`config.mk`:
```
export PLATFORM = asap7
export DESIGN_NAME = muldiv_unit
export DESIGN_NICKNAME = d
export VERILOG_FILES = /design/src/rtl/muldiv_pkg.sv /design/src/rtl/muldiv_signfix.sv /design/src/rtl/muldiv_unit.sv
export SDC_FILE = /design/constraint.sdc
export NUM_CORES = 1
export LEC_CHECK = 0
export ABC_AREA = 1
export BUFFER_PORTS_ARGS = -buffer_cell BUFx2_ASAP7_75t_R
export CORE_MARGIN = 2.5
export CORE_UTILIZATION = 40
export CORNER = TC
export CTS_CLUSTER_SIZE = 8
export DETAILED_ROUTE_END_ITERATION = 6
export GPL_ROUTABILITY_DRIVEN = 0
export PLACE_DENSITY = 0.56
export SLEW_MARGIN = 20
export SYNTH_ARGS = -nofsm -noshare
export SYNTH_HDL_FRONTEND = slang
export SYNTH_HIERARCHICAL = 1
export SYNTH_MINIMUM_KEEP_SIZE = 0
export SYNTH_SLANG_ARGS = --single-unit
```
`constraint.sdc`:
```
# times in ps, capacitances in fF
create_clock -name clk -period 490 [get_ports clk]
set_input_delay 24.5 -clock clk [delete_from_list [all_inputs] [get_ports clk]]
set_output_delay 24.5 -clock clk [all_outputs]
set_load 2 [all_outputs]
```
`src/rtl/muldiv_pkg.sv`:
```
// Shared op codes, FSM encoding and FIX-stage control flags for the multi-cycle mul/div unit.
package muldiv_pkg;

   localparam logic [2:0] OP_MULT  = 3'b000;
   localparam logic [2:0] OP_MULTU = 3'b001;
   localparam logic [2:0] OP_DIV   = 3'b010;
   localparam logic [2:0] OP_DIVU  = 3'b011;
   localparam logic [2:0] OP_MTHI  = 3'b100;
   localparam logic [2:0] OP_MTLO  = 3'b101;

   localparam logic [1:0] ST_IDLE = 2'd0;
   localparam logic [1:0] ST_CALC = 2'd1;
   localparam logic [1:0] ST_FIX  = 2'd2;

   typedef struct packed {
      logic is_div;
      logic neg_res;
      logic neg_rem;
      logic div_zero;
   } fix_ctrl_t;

   function automatic logic op_is_signed(input logic [2:0] op);
      return (op == OP_MULT) || (op == OP_DIV);
   endfunction

endpackage

```
`src/rtl/muldiv_signfix.sv`:
```
// Turns the unsigned magnitude result into the final HI/LO values (sign fix-up, divide-by-zero override).
module muldiv_signfix
   import muldiv_pkg::*;
#(
   parameter int unsigned WIDTH = 32
) (
   input  fix_ctrl_t          ctrl,
   input  logic [2*WIDTH-1:0] acc,
   input  logic [WIDTH-1:0]   rem,
   input  logic [WIDTH-1:0]   a_raw,
   output logic [WIDTH-1:0]   hi_c,
   output logic [WIDTH-1:0]   lo_c
);

   logic [2*WIDTH-1:0] prod;

   always_comb begin
      prod = ctrl.neg_res ? -acc : acc;
      hi_c = prod[2*WIDTH-1:WIDTH];
      lo_c = prod[WIDTH-1:0];
      if (ctrl.is_div) begin
         if (ctrl.div_zero) begin
            hi_c = a_raw;
            lo_c = '1;
         end else begin
            lo_c = ctrl.neg_res ? -acc[WIDTH-1:0] : acc[WIDTH-1:0];
            hi_c = ctrl.neg_rem ? -rem : rem;
         end
      end
   end

endmodule

```
`src/rtl/muldiv_unit.sv`:
```
// Multi-cycle MULT/MULTU/DIV/DIVU unit with HI/LO registers: shift-add multiply, restoring divide, one bit per cycle.
module muldiv_unit
   import muldiv_pkg::*;
#(
   parameter int unsigned WIDTH = 32
) (
   input  logic             clk,
   input  logic             rst,
   input  logic             start,
   input  logic [2:0]       op,
   input  logic [WIDTH-1:0] a,
   input  logic [WIDTH-1:0] b,
   input  logic             flush,
   output logic             busy,
   output logic             done,
   output logic [WIDTH-1:0] hi,
   output logic [WIDTH-1:0] lo
);

   localparam int unsigned CW = $clog2(WIDTH) + 1;

   logic [1:0]         state, state_nx;
   logic [CW-1:0]      cnt;
   logic [2*WIDTH-1:0] acc;
   logic [WIDTH-1:0]   rem;
   logic [WIDTH-1:0]   opnd;
   logic [WIDTH-1:0]   a_raw;
   fix_ctrl_t          ctrl;

   logic               sgn, accept, last;
   logic [WIDTH-1:0]   a_mag, b_mag, fix_hi, fix_lo;
   logic [WIDTH:0]     msum, shifted, diff;

   // Operand magnitudes and one iteration of multiply/divide.
   always_comb begin
      sgn     = op_is_signed(op);
      a_mag   = (sgn && a[WIDTH-1]) ? -a : a;
      b_mag   = (sgn && b[WIDTH-1]) ? -b : b;
      accept  = start && !flush && (state == ST_IDLE) && !op[2];
      last    = (cnt == CW'(WIDTH - 1));
      msum    = {1'b0, acc[2*WIDTH-1:WIDTH]} + (acc[0] ? {1'b0, opnd} : '0);
      shifted = {rem, acc[WIDTH-1]};
      diff    = shifted - {1'b0, opnd};
   end

   // Next-state logic.
   always_comb begin
      state_nx = state;
      case (state)
         ST_IDLE: if (accept) state_nx = ST_CALC;
         ST_CALC: begin
            if (flush)     state_nx = ST_IDLE;
            else if (last) state_nx = ST_FIX;
         end
         ST_FIX:  state_nx = ST_IDLE;
         default: state_nx = ST_IDLE;
      endcase
   end

   always_ff @(posedge clk) begin
      if (rst) state <= ST_IDLE;
      else     state <= state_nx;
   end

   muldiv_signfix #(.WIDTH(WIDTH)) u_signfix (
      .ctrl  (ctrl),
      .acc   (acc),
      .rem   (rem),
      .a_raw (a_raw),
      .hi_c  (fix_hi),
      .lo_c  (fix_lo)
   );

   // Datapath and registered outputs.
   always_ff @(posedge clk) begin
      if (rst) begin
         cnt   <= '0;
         busy  <= 1'b0;
         done  <= 1'b0;
         hi    <= '0;
         lo    <= '0;
         acc   <= '0;
         rem   <= '0;
         opnd  <= '0;
         a_raw <= '0;
         ctrl  <= '0;
      end else begin
         busy <= (state_nx != ST_IDLE);
         done <= (state == ST_FIX) && !flush;
         if ((state == ST_IDLE) && start && !flush) begin
            if (op == OP_MTHI) hi <= a;
            if (op == OP_MTLO) lo <= a;
         end
         if (accept) begin
            cnt           <= '0;
            a_raw         <= a;
            opnd          <= op[1] ? b_mag : a_mag;
            acc           <= {{WIDTH{1'b0}}, (op[1] ? a_mag : b_mag)};
            rem           <= '0;
            ctrl.is_div   <= op[1];
            ctrl.neg_res  <= sgn && (a[WIDTH-1] ^ b[WIDTH-1]);
            ctrl.neg_rem  <= sgn && a[WIDTH-1];
            ctrl.div_zero <= op[1] && (b == '0);
         end else if (state == ST_CALC) begin
            cnt <= cnt + CW'(1);
            if (ctrl.is_div) begin
               // diff MSB clear means the trial subtraction did not go negative
               if (!diff[WIDTH]) begin
                  rem            <= diff[WIDTH-1:0];
                  acc[WIDTH-1:0] <= {acc[WIDTH-2:0], 1'b1};
               end else begin
                  rem            <= shifted[WIDTH-1:0];
                  acc[WIDTH-1:0] <= {acc[WIDTH-2:0], 1'b0};
               end
            end else begin
               acc <= {msum, acc[WIDTH-1:1]};
            end
         end else if ((state == ST_FIX) && !flush) begin
            hi <= fix_hi;
            lo <= fix_lo;
         end
      end
   end

endmodule

```
* Yosys cells after proc, flatten, opt, wreduce, memory -nomap -nowiden
Cells that the tools add are included.
** Word-level totals
- Input bits :: 71
- RAM bits :: 0
- Memories kept :: 0
- Logic and storage cells :: 83
- Output and inout bits :: 66
- Flip-flop bits (word level) :: 238
- Bits in latches :: 0
- ROM bits :: 0
** Operators by class
- Bitwise logic cells :: 2
- Divide/modulo/power cells :: 0
- Mux-type cells :: 31
- Multipliers :: 0
- $add $sub $neg :: 8
- Shifts and indexed selects :: 0
- Equal/unequal tests :: 6
- Order comparisons :: 0
- Reduce and logical (&&, ||, !) cells :: 21
** Operator list (count)
- $mux 32 :: 25
- $neg 32->32 :: 4
- $mux 64 :: 1
- $neg 64->64 :: 1
- $add 32x32->33 :: 1
- $sub 33x32->33 :: 1
- $logic_not 32->1 :: 1
- $logic_and 1x1->1 :: 10
- $add 6x1->6 const B :: 1
- $eq 3x3->1 const B :: 2
- $eq 6x5->1 const B :: 1
- $mux 2 :: 3
- $pmux 2 s2 :: 1
- $reduce_and 2->1 :: 2
- $reduce_bool 2->1 :: 2
- $eq 3x2->1 const B :: 1
- $logic_not 3->1 :: 1
- $eq 2x1->1 const B :: 1
- $eq 2x2->1 const B :: 1
- $logic_not 1->1 :: 2
- $logic_not 2->1 :: 1
- $reduce_or 2->1 :: 1
- $logic_or 1x1->1 :: 1
- $mux 1 :: 1
- 2 further kinds :: 2

* Depth between registers and ports, before layout
Gate-level depths: netlist (run 1).
- Depth after elaboration :: 7
- Depth in mapped cells :: 15
- Depth with buffers taken out :: 14

* Modules after synthesis
Netlist (run 1), hierarchy kept.
** By module, submodules not included
- muldiv_unit :: instances 1, area an instance 274.731 um^2, sequential area each 69.401 um^2, cells each 2436
- muldiv_signfix :: instances 1, area an instance 72.506 um^2, sequential area each 0.000 um^2, cells each 753

* Worst setup path after synthesis (run 1)
OpenSTA, ideal clock, no wires.
- Kind :: register to register
- Start point :: register acc[31]
- End point :: register rem[25]
- Arrival time :: 396.8 ps
- Cell stages (with the launch flop) :: 15
- Slack :: 71.7 ps
- Buffers on the path :: 1
- Clock period less this slack :: 418.3 ps
- Setup time :: 21.5 ps
- Data required time :: 468.5 ps
- Cells stage by stage :: DFFHQNx1 > INVx1 > NOR2x1 > FAx1 > OAI21x1 > AOI21x1 > NAND2x1 > AOI21x1 > OAI21x1 > NAND3x1 > NAND2x2 > BUFx6f > AOI21x1 > OAI21x1 > AOI21x1
** On the way
- Word-level cells in the longest chain between the ends :: 2
** RTL lines
- from (decl) :: RTL line muldiv_unit.sv:24 : logic [2*WIDTH-1:0] acc;
- from (signal assigned) :: RTL line muldiv_unit.sv:98 : acc <= {{WIDTH{1'b0}}, (op[1] ? a_mag : b_mag)};
- from (signal, indexed assignment) :: RTL line muldiv_unit.sv:110 : acc[WIDTH-1:0] <= {acc[WIDTH-2:0], 1'b1};
- from (signal, indexed assignment) :: RTL line muldiv_unit.sv:113 : acc[WIDTH-1:0] <= {acc[WIDTH-2:0], 1'b0};
- $sub 33x32->33 :: RTL line muldiv_unit.sv:43 : diff = shifted - {1'b0, opnd};
- $mux 32 :: RTL line muldiv_unit.sv:108 : if (!diff[WIDTH]) begin
- to (signal assigned) :: RTL line muldiv_unit.sv:109 : rem <= diff[WIDTH-1:0];
- to (signal assigned) :: RTL line muldiv_unit.sv:112 : rem <= shifted[WIDTH-1:0];
- to (decl) :: RTL line muldiv_unit.sv:25 : logic [WIDTH-1:0] rem;
Every way passes these cells.
A chain may end at the register's enable or synchronous reset.

* Worst setup path after layout (run 1)
- Start point :: register state[1]
- End point :: register acc[0]
** On the way
- Word-level cells in the longest chain between the ends :: 4
- Elaborated cells on any way between the ends :: 6
- Classes of those cells :: 1 x eq/ne; 1 x mux; 4 x reduce/logical
** RTL lines
- from (decl) :: RTL line muldiv_unit.sv:22 : logic [1:0] state, state_nx;
- from (signal assigned) :: RTL line muldiv_unit.sv:62 : else state <= state_nx;
- $logic_not 2->1 :: RTL line muldiv_unit.sv:39 : accept = start && !flush && (state == ST_IDLE) && !op[2];
- $logic_and 1x1->1 (2 in a row) :: RTL line muldiv_unit.sv:39
- $mux 32 or $reduce_bool 2->1 (tied branches)
Parallel ways exist; a longest one is shown, timed or not.

==> results by group, run 1 <==
Critical path
  • Worst setup path class: register to register
  • R2r endpoint: acc[0]
  • Critical Path Slowest Stage Cell: INVx1
  • R2r setup slk: 41 ps
  • Startpoint Class: register
  • Worst r2r src: state[1]
  • Largest stage delay on the critical path: 77 ps
  • CP required: 554 ps
  • Critical path peak fanout: 22
  • Depth of the worst register-to-register path: 8
  • Critical path endpoint category: register
  • Worst EP arrival: 513 ps
  • Worst path cell trace: INVx2 > NOR2x1 > AND3x1 > NAND2x1 > AND2x2 > INVx1 > OA211x2 > AOI221x1

Power and ir drop
  • Cell-internal power: 1.30 mW
  • Sequential Power Share: 32.0%
  • Comb pwr share: 29.5%
  • Leak Pwr: 374 nW
  • Maximum VDD drop: 3070 uV
  • PwrDens: 5160 nW/um^2
  • P_sw: 0.639 mW
  • Clock Power Share: 38.6%
  • Sw frac: 32.9%

Synth
  • Main synth FF type: DFFHQNx1
  • Post-synth ARST share: 0%
  • Netlist Area Pre-Place: 347 sq um
  • Synth Register Bits: 238
  • Post-synthesis sequential area ratio: 20.0%
  • Mapped Avg Cell Area: 0.109 sq um
  • Yosys cell types: 40
  • Synth warn: 33
  • Synthesized Nets: 3262
  • Post-Syn Instances: 3189

Timing
  • Final number of max-transition violations: 0
  • Final Critical Period: 449 ps
  • Skew final: 11.6 ps
  • Final setup margin: 41.3 ps
  • F_max: 2230 MHz
  • Period utilization: 91.6%
  • Final hold violation count: 0
  • Post-route setup TNS: 0 ps
  • RSZ-0062 raised after global routing: false
  • Tightest Pin Transition: 309 ps
  • Setup violators final: 0
  • Slew HR: 3.32%

Layout
  • Layout Nets: 3433
  • Final core utilization: 44.0%
  • Fraction of layout cells with a size suffix above 1: 27.2%
  • Final instance area: 377 sq um
  • N_diodes: 0
  • Fill cell count: 4497
  • Area grow syn2layout: 8.44%

Global routing
  • Pin count of the biggest net entering global routing: 104
  • Total track usage: 10.7%
  • Vias in the first global route: 24900
  • First-pass GRT wire length: 15700 um
  • Total gr overflow: 0

Placed design
  • Detailed Place HPWL: 8890 um
  • DP Area: 358 sq um
  • Port Buf Inserts: 136
  • Pre-CTS setup slack: 53.1 ps

Die
  • FP Rows: 108
  • Die area: 1190 sq um
  • Die Y: 34.5 um
  • # IOs: 137
  • Initial Utilization: 40.5%
  • Total core area: 857 sq um
  • Die width: 34.5 um

Flow run
  • Max-Cap Viols: 0

Clock network
  • Root Driver: BUFx8
  • CTS tree: done
  • Clock buffer count from CTS: 35
  • Clk buf depth: 3
  • Clock latency on the worst-skew pair: 94 ps
  • Num Clock Sinks: 238
  • H-tree depth: 2
  • Clk slew on worst S/H paths: 11 ps

Route
  • Detailed Route WL: 11000 um
  • DRT Pass-1 Iters: 4
  • Iteration-0 DRC Markers: 487
  • Average vias per placed instance: 7.87
  • ANT nets after route: 0
  • Vias: 28600
  • Routed len/inst: 3.03 um
  • Drc violations: 0

Run status
  • Status: completed

Min path
  • Hold wc startpoint: a[28]
  • Hold/Removal Path Class: primary input to register
  • Hold-critical path depth: 4
  • Hold Path End: a_raw[28]
==> cell usage in the layout (no fill, tap or decap), types with 19 or more instances in the layout <==
master	n
NOR2x1	339
BUFx3	38
OR3x1	57
AOI21x1	231
INVx1	471
OA21x2	166
AO221x1	33
NAND2x1	304
NAND3x1	30
AND3x1	76
XNOR2x2	43
AO32x1	38
AO21x1	269
BUFx2	238
AND2x2	186
BUFx16f	32
OAI21x1	237
DFFHQNx1	238
AO22x1	71
INVx2	19
XOR2x2	124
==> layout make-up <==
cell class	count	area [sq um]	area share, %
Clock buffer	38	11.3	2.99
Inverter	491	21.8	5.79
Multi-Input combinational cell	2308	244	64.8
Sequential cell	238	69.4	18.4
Tap cell	271	7.90	2.10
Timing Repair Buffer	286	22.2	5.89
==> registers in the layout, indices dropped and copies added, names as in the netlist <==
name,flops
acc,64
done,1
busy,1
ctrl,4
state,2
lo,32
opnd,32
rem,32
a_raw,32
cnt,6
hi,32
==> through the flow <==
stage                     hold slack (ps)  total power [mW]  instances
final                                6.39              1.94       3632
after global routing                0.711              1.99       3632
after CTS                           0.442              1.94       3631
after detailed placement             60.6              1.19       3492
after global placement               60.8              1.19       3492
after floorplan                      34.9              1.10       3189
==> worst max path at each step <==
| stage | from | to | slack, ps | depth (start not counted) |
|---|---|---|---|---|
| final | state[1] | acc[0] | 41 | 8 |
| after global routing | state[1] | acc[0] | 26 | 8 |
| after CTS | state[1] | acc[0] | 51 | 8 |
| after detailed placement | acc[31] | rem[27] | 53 | 14 |
| after global placement | acc[31] | rem[27] | 64 | 14 |
| after floorplan | acc[31] | rem[25] | 72 | 14 |
==> Yosys cell counts (2+ instances only) <==
master / instances / area share (%)
OAI22x1: 5 / 0.21
NAND2x2: 17 / 0.71
BUFx3: 17 / 0.43
NOR3x1: 10 / 0.46
FAx1: 2 / 0.12
INVx2: 13 / 0.22
AO22x1: 71 / 2.7
AND2x2: 186 / 4.7
AOI22x1: 16 / 0.67
DFFHQNx1: 238 / 20
INVx1: 477 / 6.0
BUFx2: 123 / 2.6
AO21x1: 269 / 6.8
AO221x1: 33 / 1.4
XOR2x2: 124 / 5.7
XNOR2x2: 43 / 2.0
XNOR2x1: 7 / 0.35
NAND2x1: 304 / 7.7
OAI21x1: 237 / 8.0
OR4x1: 3 / 0.088
NAND3x1: 30 / 1.4
OR3x1: 57 / 1.4
NOR2x2: 17 / 0.71
OA211x2: 5 / 0.17
NOR2x1: 339 / 8.5
AOI21x1: 231 / 7.8
BUFx6f: 10 / 0.42
OR2x2: 10 / 0.25
AO32x1: 38 / 1.3
AND4x1: 7 / 0.21
OA21x2: 166 / 4.9
AND3x1: 76 / 1.9
==> repair_timing <==
| action | in CTS | in global routing |
|---|---|---|
| setup buffers | 0 | 0 |
| gates resized for setup | 0 | 0 |
| hold endpoints to repair | 80 | 1 |
| hold buffers | 101 | 1 |
==> critical path, delay by kind of cell (launching register included) <==
kind | cells | cell delay (ps)
AO/OA/AOI/OAI | 2 | 91
flip-flops | 1 | 56
AND/OR/NAND/NOR | 4 | 171
buffers and inverters | 2 | 94
==> cells by family after synthesis <==
group	count (synthesis)	share of synthesized area (%)
DFF	238	20.0
adders and majority gates	3	0.155
xor gates and xnor gates	175	8.12
and+or+nand+nor	1057	28.1
buffers and inverters	643	9.75
AOI/OAI and AO/OA	1073	33.9
==> routing by layer <==
metal / vias up / wire length, um / GRT usage (%)
M5: 4 / 314 / 2.07
M1: 10800 / - / -
M7: - / 0 / 0
M3: 1866 / 5010 / 20.7
M6: 0 / 1 / 0
M4: 180 / 1290 / 3.34
M2: 15800 / 4390 / 26.0
==> power by group through the flow <==
stage / clock, mW / combinational (mW) / sequential, mW
2_1_floorplan: 0 / 0.469 / 0.631
3_3_place_gp: 0 / 0.552 / 0.635
5_1_grt: 0.774 / 0.595 / 0.622
3_5_place_dp: 0 / 0.554 / 0.635
6_report: 0.750 / 0.573 / 0.622
4_1_cts: 0.751 / 0.570 / 0.622
Power figures use the tool's default switching activity.
==> run 2, diff against run 1 <==
- CTS_BUF_LIST: not set -> BUFx8_ASAP7_75t_R
==> run 2 against run 1 <==
Compared with the run above: total power is 12% lower; setup slack got worse by 1.3 ps; sequential power down 0.6%; flip-flop and latch count stayed put; hold slack got worse by 0.42 ps; critical path depth up 6; non-clock buffer count shrank 7; first-iteration DRC count is 0.62% higher; clock power decreased by 31%; clock skew fell by 5.8 ps; critical path type unchanged.
==> results by group, run 2 (same netlist as run 1, synthesis figures left out) <==
Layout
  • Final Non-Filler Cells: 3637
  • Multi-input gate area: 244 sq um
  • Final core utilization: 43.5%
  • Final instance area: 372 sq um
  • Fraction of layout cells with a size suffix above 1: 27.2%
  • Fill cell count: 4537
  • Reg area: 69.4 sq um
  • Layout Nets: 3428
  • Largest Register: acc
  • Max reg flops: 64
  • N_diodes: 0
  • Area grow syn2layout: 7.26%
  • Most frequent cells in the layout: INVx1, NOR2x1, NAND2x1
  • Leading cell type in the layout, fill and taps excluded: INVx1

Clock network
  • Number of setup buffers added after CTS: 0
  • Post_cts resized: 0
  • Num Clock Sinks: 238
  • Clk slew on worst S/H paths: 14 ps
  • H-tree depth: 2
  • Clock buffer count from CTS: 37
  • Root Driver: BUFx8
  • Clock latency on the worst-skew pair: 86 ps
  • Hold_buf cts: 93
  • Clk buf depth: 3
  • CTS tree: done

Critical path
  • Critical Path Slowest Stage Cell: DFFHQNx1
  • Largest stage delay on the critical path: 68 ps
  • Worst EP arrival: 517 ps
  • Most used cell, CP: AOI21x1
  • Critical path endpoint category: register
  • Worst path cell trace: INVx1 > NOR2x1 > FAx1 > OAI21x1 > AOI21x1 > NAND2x1 > AOI21x1 > OAI21x1 > NAND3x1 > NAND2x2 > BUFx6f > AOI21x1 > OAI21x1 > AOI21x1
  • CP bufs+invs: 2
  • Worst setup path class: register to register
  • Critical path peak fanout: 45
  • Startpoint Class: register
  • CP required: 557 ps
  • Top cell family by delay on the critical path: compound AO/OA/AOI/OAI gates

Power and ir drop
  • Maximum VDD drop: 1820 uV
  • Overall Power: 1.71 mW
  • Leak Pwr: 365 nW
  • PwrDens: 4580 nW/um^2

Timing
  • Final number of max-transition violations: 0
  • Setup violators final: 0
  • Tightest Pin Transition: 298 ps
  • WHS: 5.96 ps
  • Final setup margin: 40.0 ps
  • F_max: 2220 MHz
  • Final Critical Period: 450 ps
  • Slew HR: 7.00%
  • RSZ-0062 raised after global routing: false
  • Period utilization: 91.8%
  • Final hold violation count: 0
  • Post-route setup TNS: 0 ps
  • Skew final: 5.74 ps

Route
  • ANT nets after route: 0
  • Drc violations: 0
  • DRT Pass-1 Iters: 4
  • Average vias per placed instance: 7.88
  • Vias: 28700
  • Routed len/inst: 3.03 um
  • Iteration-0 DRC Markers: 490
  • Detailed Route WL: 11000 um

Global routing
  • Vias in the first global route: 24900
  • First-pass GRT wire length: 15600 um
  • Pin count of the biggest net entering global routing: 104
  • Total track usage: 10.7%
  • Total gr overflow: 0

Placed design
  • Pre-CTS setup slack: 53.1 ps
  • Port Buf Inserts: 136
  • Detailed Place HPWL: 8890 um
  • DP Area: 358 sq um
  • Placed Instances: 3492

Run status
  • Status: completed

Min path
  • Hold/Removal Path Class: primary input to register

Die
  • Die area: 1190 sq um
  • Die Y: 34.5 um
  • Initial Utilization: 40.5%
  • # IOs: 137
  • FP Rows: 108
  • Die width: 34.5 um
  • Total core area: 857 sq um

Flow run
  • Max-Cap Viols: 0
run 2: final cells by class:
type | count | share of cell area, %
Clock buffer | 41 | 1.93
Clock inverter | 9 | 0.129
Inverter | 491 | 5.85
Multi-Input combinational cell | 2308 | 65.5
Sequential cell | 238 | 18.6
Tap cell | 271 | 2.12
Timing Repair Buffer | 279 | 5.82
run 2: path summary, 6_finish.rpt:
kind,slack [ps],to,depth (start not counted),startpoint
max,40,rem[7],14,acc[31]
min,6,opnd[26],5,b[26]
max reg2reg,40,rem[7],14,acc[31]
min reg2reg,63,a_raw[26],2,a_raw[26]
run 2: metal layers:
| layer | vias up | share of wire [%] | GRT usage, % | wire length, um |
|---|---|---|---|---|
| M7 | - | 0 | 0 | 0 |
| M6 | 0 | 0 | 0 | 0 |
| M5 | 4 | 3.0 | 2.13 | 325 |
| M4 | 172 | 12 | 3.14 | 1300 |
| M3 | 1892 | 45 | 20.7 | 5000 |
| M2 | 15800 | 40 | 26.1 | 4380 |
| M1 | 10800 | - | - | - |
run 2: power breakdown:
group | switching (mW) | internal [mW] | leakage [nW]
Combinational | 0.358 | 0.215 | 303
Clock | 0.230 | 0.286 | 10.2
Sequential | 0.0130 | 0.605 | 52.5
run 2: worst reg2reg max path, stage by stage (launching register included):
cell	delay, ps
DFFHQNx1	68
INVx1	24
NOR2x1	18
FAx1	56
OAI21x1	27
AOI21x1	22
NAND2x1	14
AOI21x1	23
OAI21x1	21
NAND3x1	23
NAND2x2	12
BUFx6f	32
AOI21x1	61
OAI21x1	17
AOI21x1	15
==> run 3, diff against run 2 <==
- PLACE_DENSITY: 0.56 -> 0.65
==> run 3 against run 2 <==
Compared with the run above: wire length shrank 3.7%; flip-flop and latch count unchanged; total power shrank 1.1%; register-to-register slack better by 16 ps; fmax grew 3.7%; critical path type unchanged.
==> results by group, run 3 (same netlist as run 1, synthesis figures left out) <==
Layout
  • Largest Register: acc
  • N_diodes: 0
  • Max reg flops: 64
  • Most frequent cells in the layout: INVx1, NOR2x1, NAND2x1
  • Final core utilization: 43.4%
  • Area grow syn2layout: 6.98%
  • Leading cell type in the layout, fill and taps excluded: INVx1
  • Fraction of layout cells with a size suffix above 1: 26.8%
  • Layout Nets: 3414

Critical path
  • Worst setup path class: register to register
  • Depth of the worst register-to-register path: 14
  • CP required: 557 ps
  • R2r endpoint: rem[7]
  • Worst EP arrival: 500 ps
  • R2r setup slk: 56 ps
  • Most used cell, CP: AOI21x1
  • Worst r2r src: acc[31]
  • Worst path cell trace: INVx1 > NOR2x1 > FAx1 > OAI21x1 > AOI21x1 > NAND2x1 > AOI21x1 > OAI21x1 > NAND3x1 > NAND2x2 > BUFx6f > AOI21x1 > OAI21x1 > AOI21x1
  • Startpoint Class: register
  • Largest stage delay on the critical path: 66 ps
  • Critical path endpoint category: register
  • Critical Path Slowest Stage Cell: DFFHQNx1
  • Critical path peak fanout: 16

Min path
  • Hold wc startpoint: b[16]
  • Hold-critical path depth: 5
  • Hold/Removal Path Class: primary input to register
  • Hold Path End: opnd[16]

Die
  • Die width: 34.5 um
  • FP Rows: 108
  • Die area: 1190 sq um
  • # IOs: 137
  • Total core area: 857 sq um
  • Initial Utilization: 40.5%
  • Die Y: 34.5 um

Timing
  • Period utilization: 88.5%
  • Final hold violation count: 0
  • Final Critical Period: 434 ps
  • Slew HR: 27.7%
  • Final number of max-transition violations: 0
  • Setup violators final: 0
  • Post-route setup TNS: 0 ps
  • WHS: 5.70 ps
  • Tightest Pin Transition: 231 ps
  • RSZ-0062 raised after global routing: false
  • F_max: 2310 MHz
  • Skew final: 7.27 ps

Clock network
  • CTS tree: done
  • Number of setup buffers added after CTS: 0
  • Clock buffer count from CTS: 36
  • Clock latency on the worst-skew pair: 87 ps
  • Clk buf depth: 3
  • Clk slew on worst S/H paths: 14 ps
  • Num Clock Sinks: 238
  • H-tree depth: 2
  • Root Driver: BUFx8

Power and ir drop
  • Maximum VDD drop: 1740 uV
  • Leak Pwr: 364 nW
  • PwrDens: 4540 nW/um^2

Route
  • Routed len/inst: 2.93 um
  • Detailed Route WL: 10600 um
  • Drc violations: 0
  • DR WL M3: 4470 um
  • Vias: 28700
  • ANT nets after route: 0
  • Iteration-0 DRC Markers: 538
  • Average vias per placed instance: 7.92
  • Wire length on M2: 4310 um
  • DRT Pass-1 Iters: 4
  • M4 wire length: 1440 um

Global routing
  • First-pass GRT wire length: 15000 um
  • Total track usage: 10.3%
  • Pin count of the biggest net entering global routing: 104
  • Vias in the first global route: 23800
  • Total gr overflow: 0

Flow run
  • Max-Cap Viols: 0

Placed design
  • Port Buf Inserts: 136
  • Detailed Place HPWL: 8480 um

Run status
  • Status: completed
run 3: where the power goes:
group	switching, mW	internal, mW
Clock	0.226	0.272
Sequential	0.0121	0.605
Combinational	0.356	0.217
Total	0.594	1.09
run 3: critical path: cells and delay by family (launching register included):
family                     cells  cell delay [ps]
buffers and inverters          2               62
DFF                            1               66
AOI/OAI and AO/OA              7              137
and+or+nand+nor                4               89
adders and majority gates      1               54
run 3: worst max-delay path by stage:
stage / startpoint / endpoint / slack [ps] / cells after the start
4_1_cts: acc[31] / rem[7] / 62 / 14
6_report: acc[31] / rem[7] / 56 / 14
3_3_place_gp: acc[31] / rem[4] / 73 / 14
5_1_grt: acc[31] / rem[7] / 42 / 14
3_5_place_dp: acc[31] / rem[4] / 64 / 14
2_1_floorplan: acc[31] / rem[25] / 72 / 14
run 3: per-layer routing:
| layer | GRT usage, % | up-vias | part of all wire [%] |
|---|---|---|---|
| M7 | 0 | - | 0 |
| M6 | 0 | 0 | 0.047 |
| M5 | 2.36 | 6 | 3.5 |
| M4 | 3.19 | 177 | 14 |
| M3 | 17.9 | 2036 | 42 |
| M2 | 26.8 | 15700 | 41 |
| M1 | - | 10700 | - |
run 3: final cells by class:
cell class,count,area [sq um]
Inverter,491,21.8
Multi-Input combinational cell,2308,244
Timing Repair Buffer,266,21.1
Clock inverter,8,0.408
Tap cell,271,7.90
Fill cell,4554,485
Sequential cell,238,69.4
Clock buffer,39,6.82
run 3: timing repair:
item	CTS	global route
hold endpoints to repair	59	0
hold buffers	82	0
gates resized for setup	0	0
run 3: through the flow:
step                      area (sq um)  total power, mW  instances  setup WS (ps)
after floorplan                    347             1.10       3189           71.7
after global placement             358             1.18       3491           73.0
after detailed placement           358             1.18       3491           64.0
after CTS                          371             1.68       3620           61.7
after global routing               371             1.73       3621           41.9
final                              371             1.69       3621           56.3
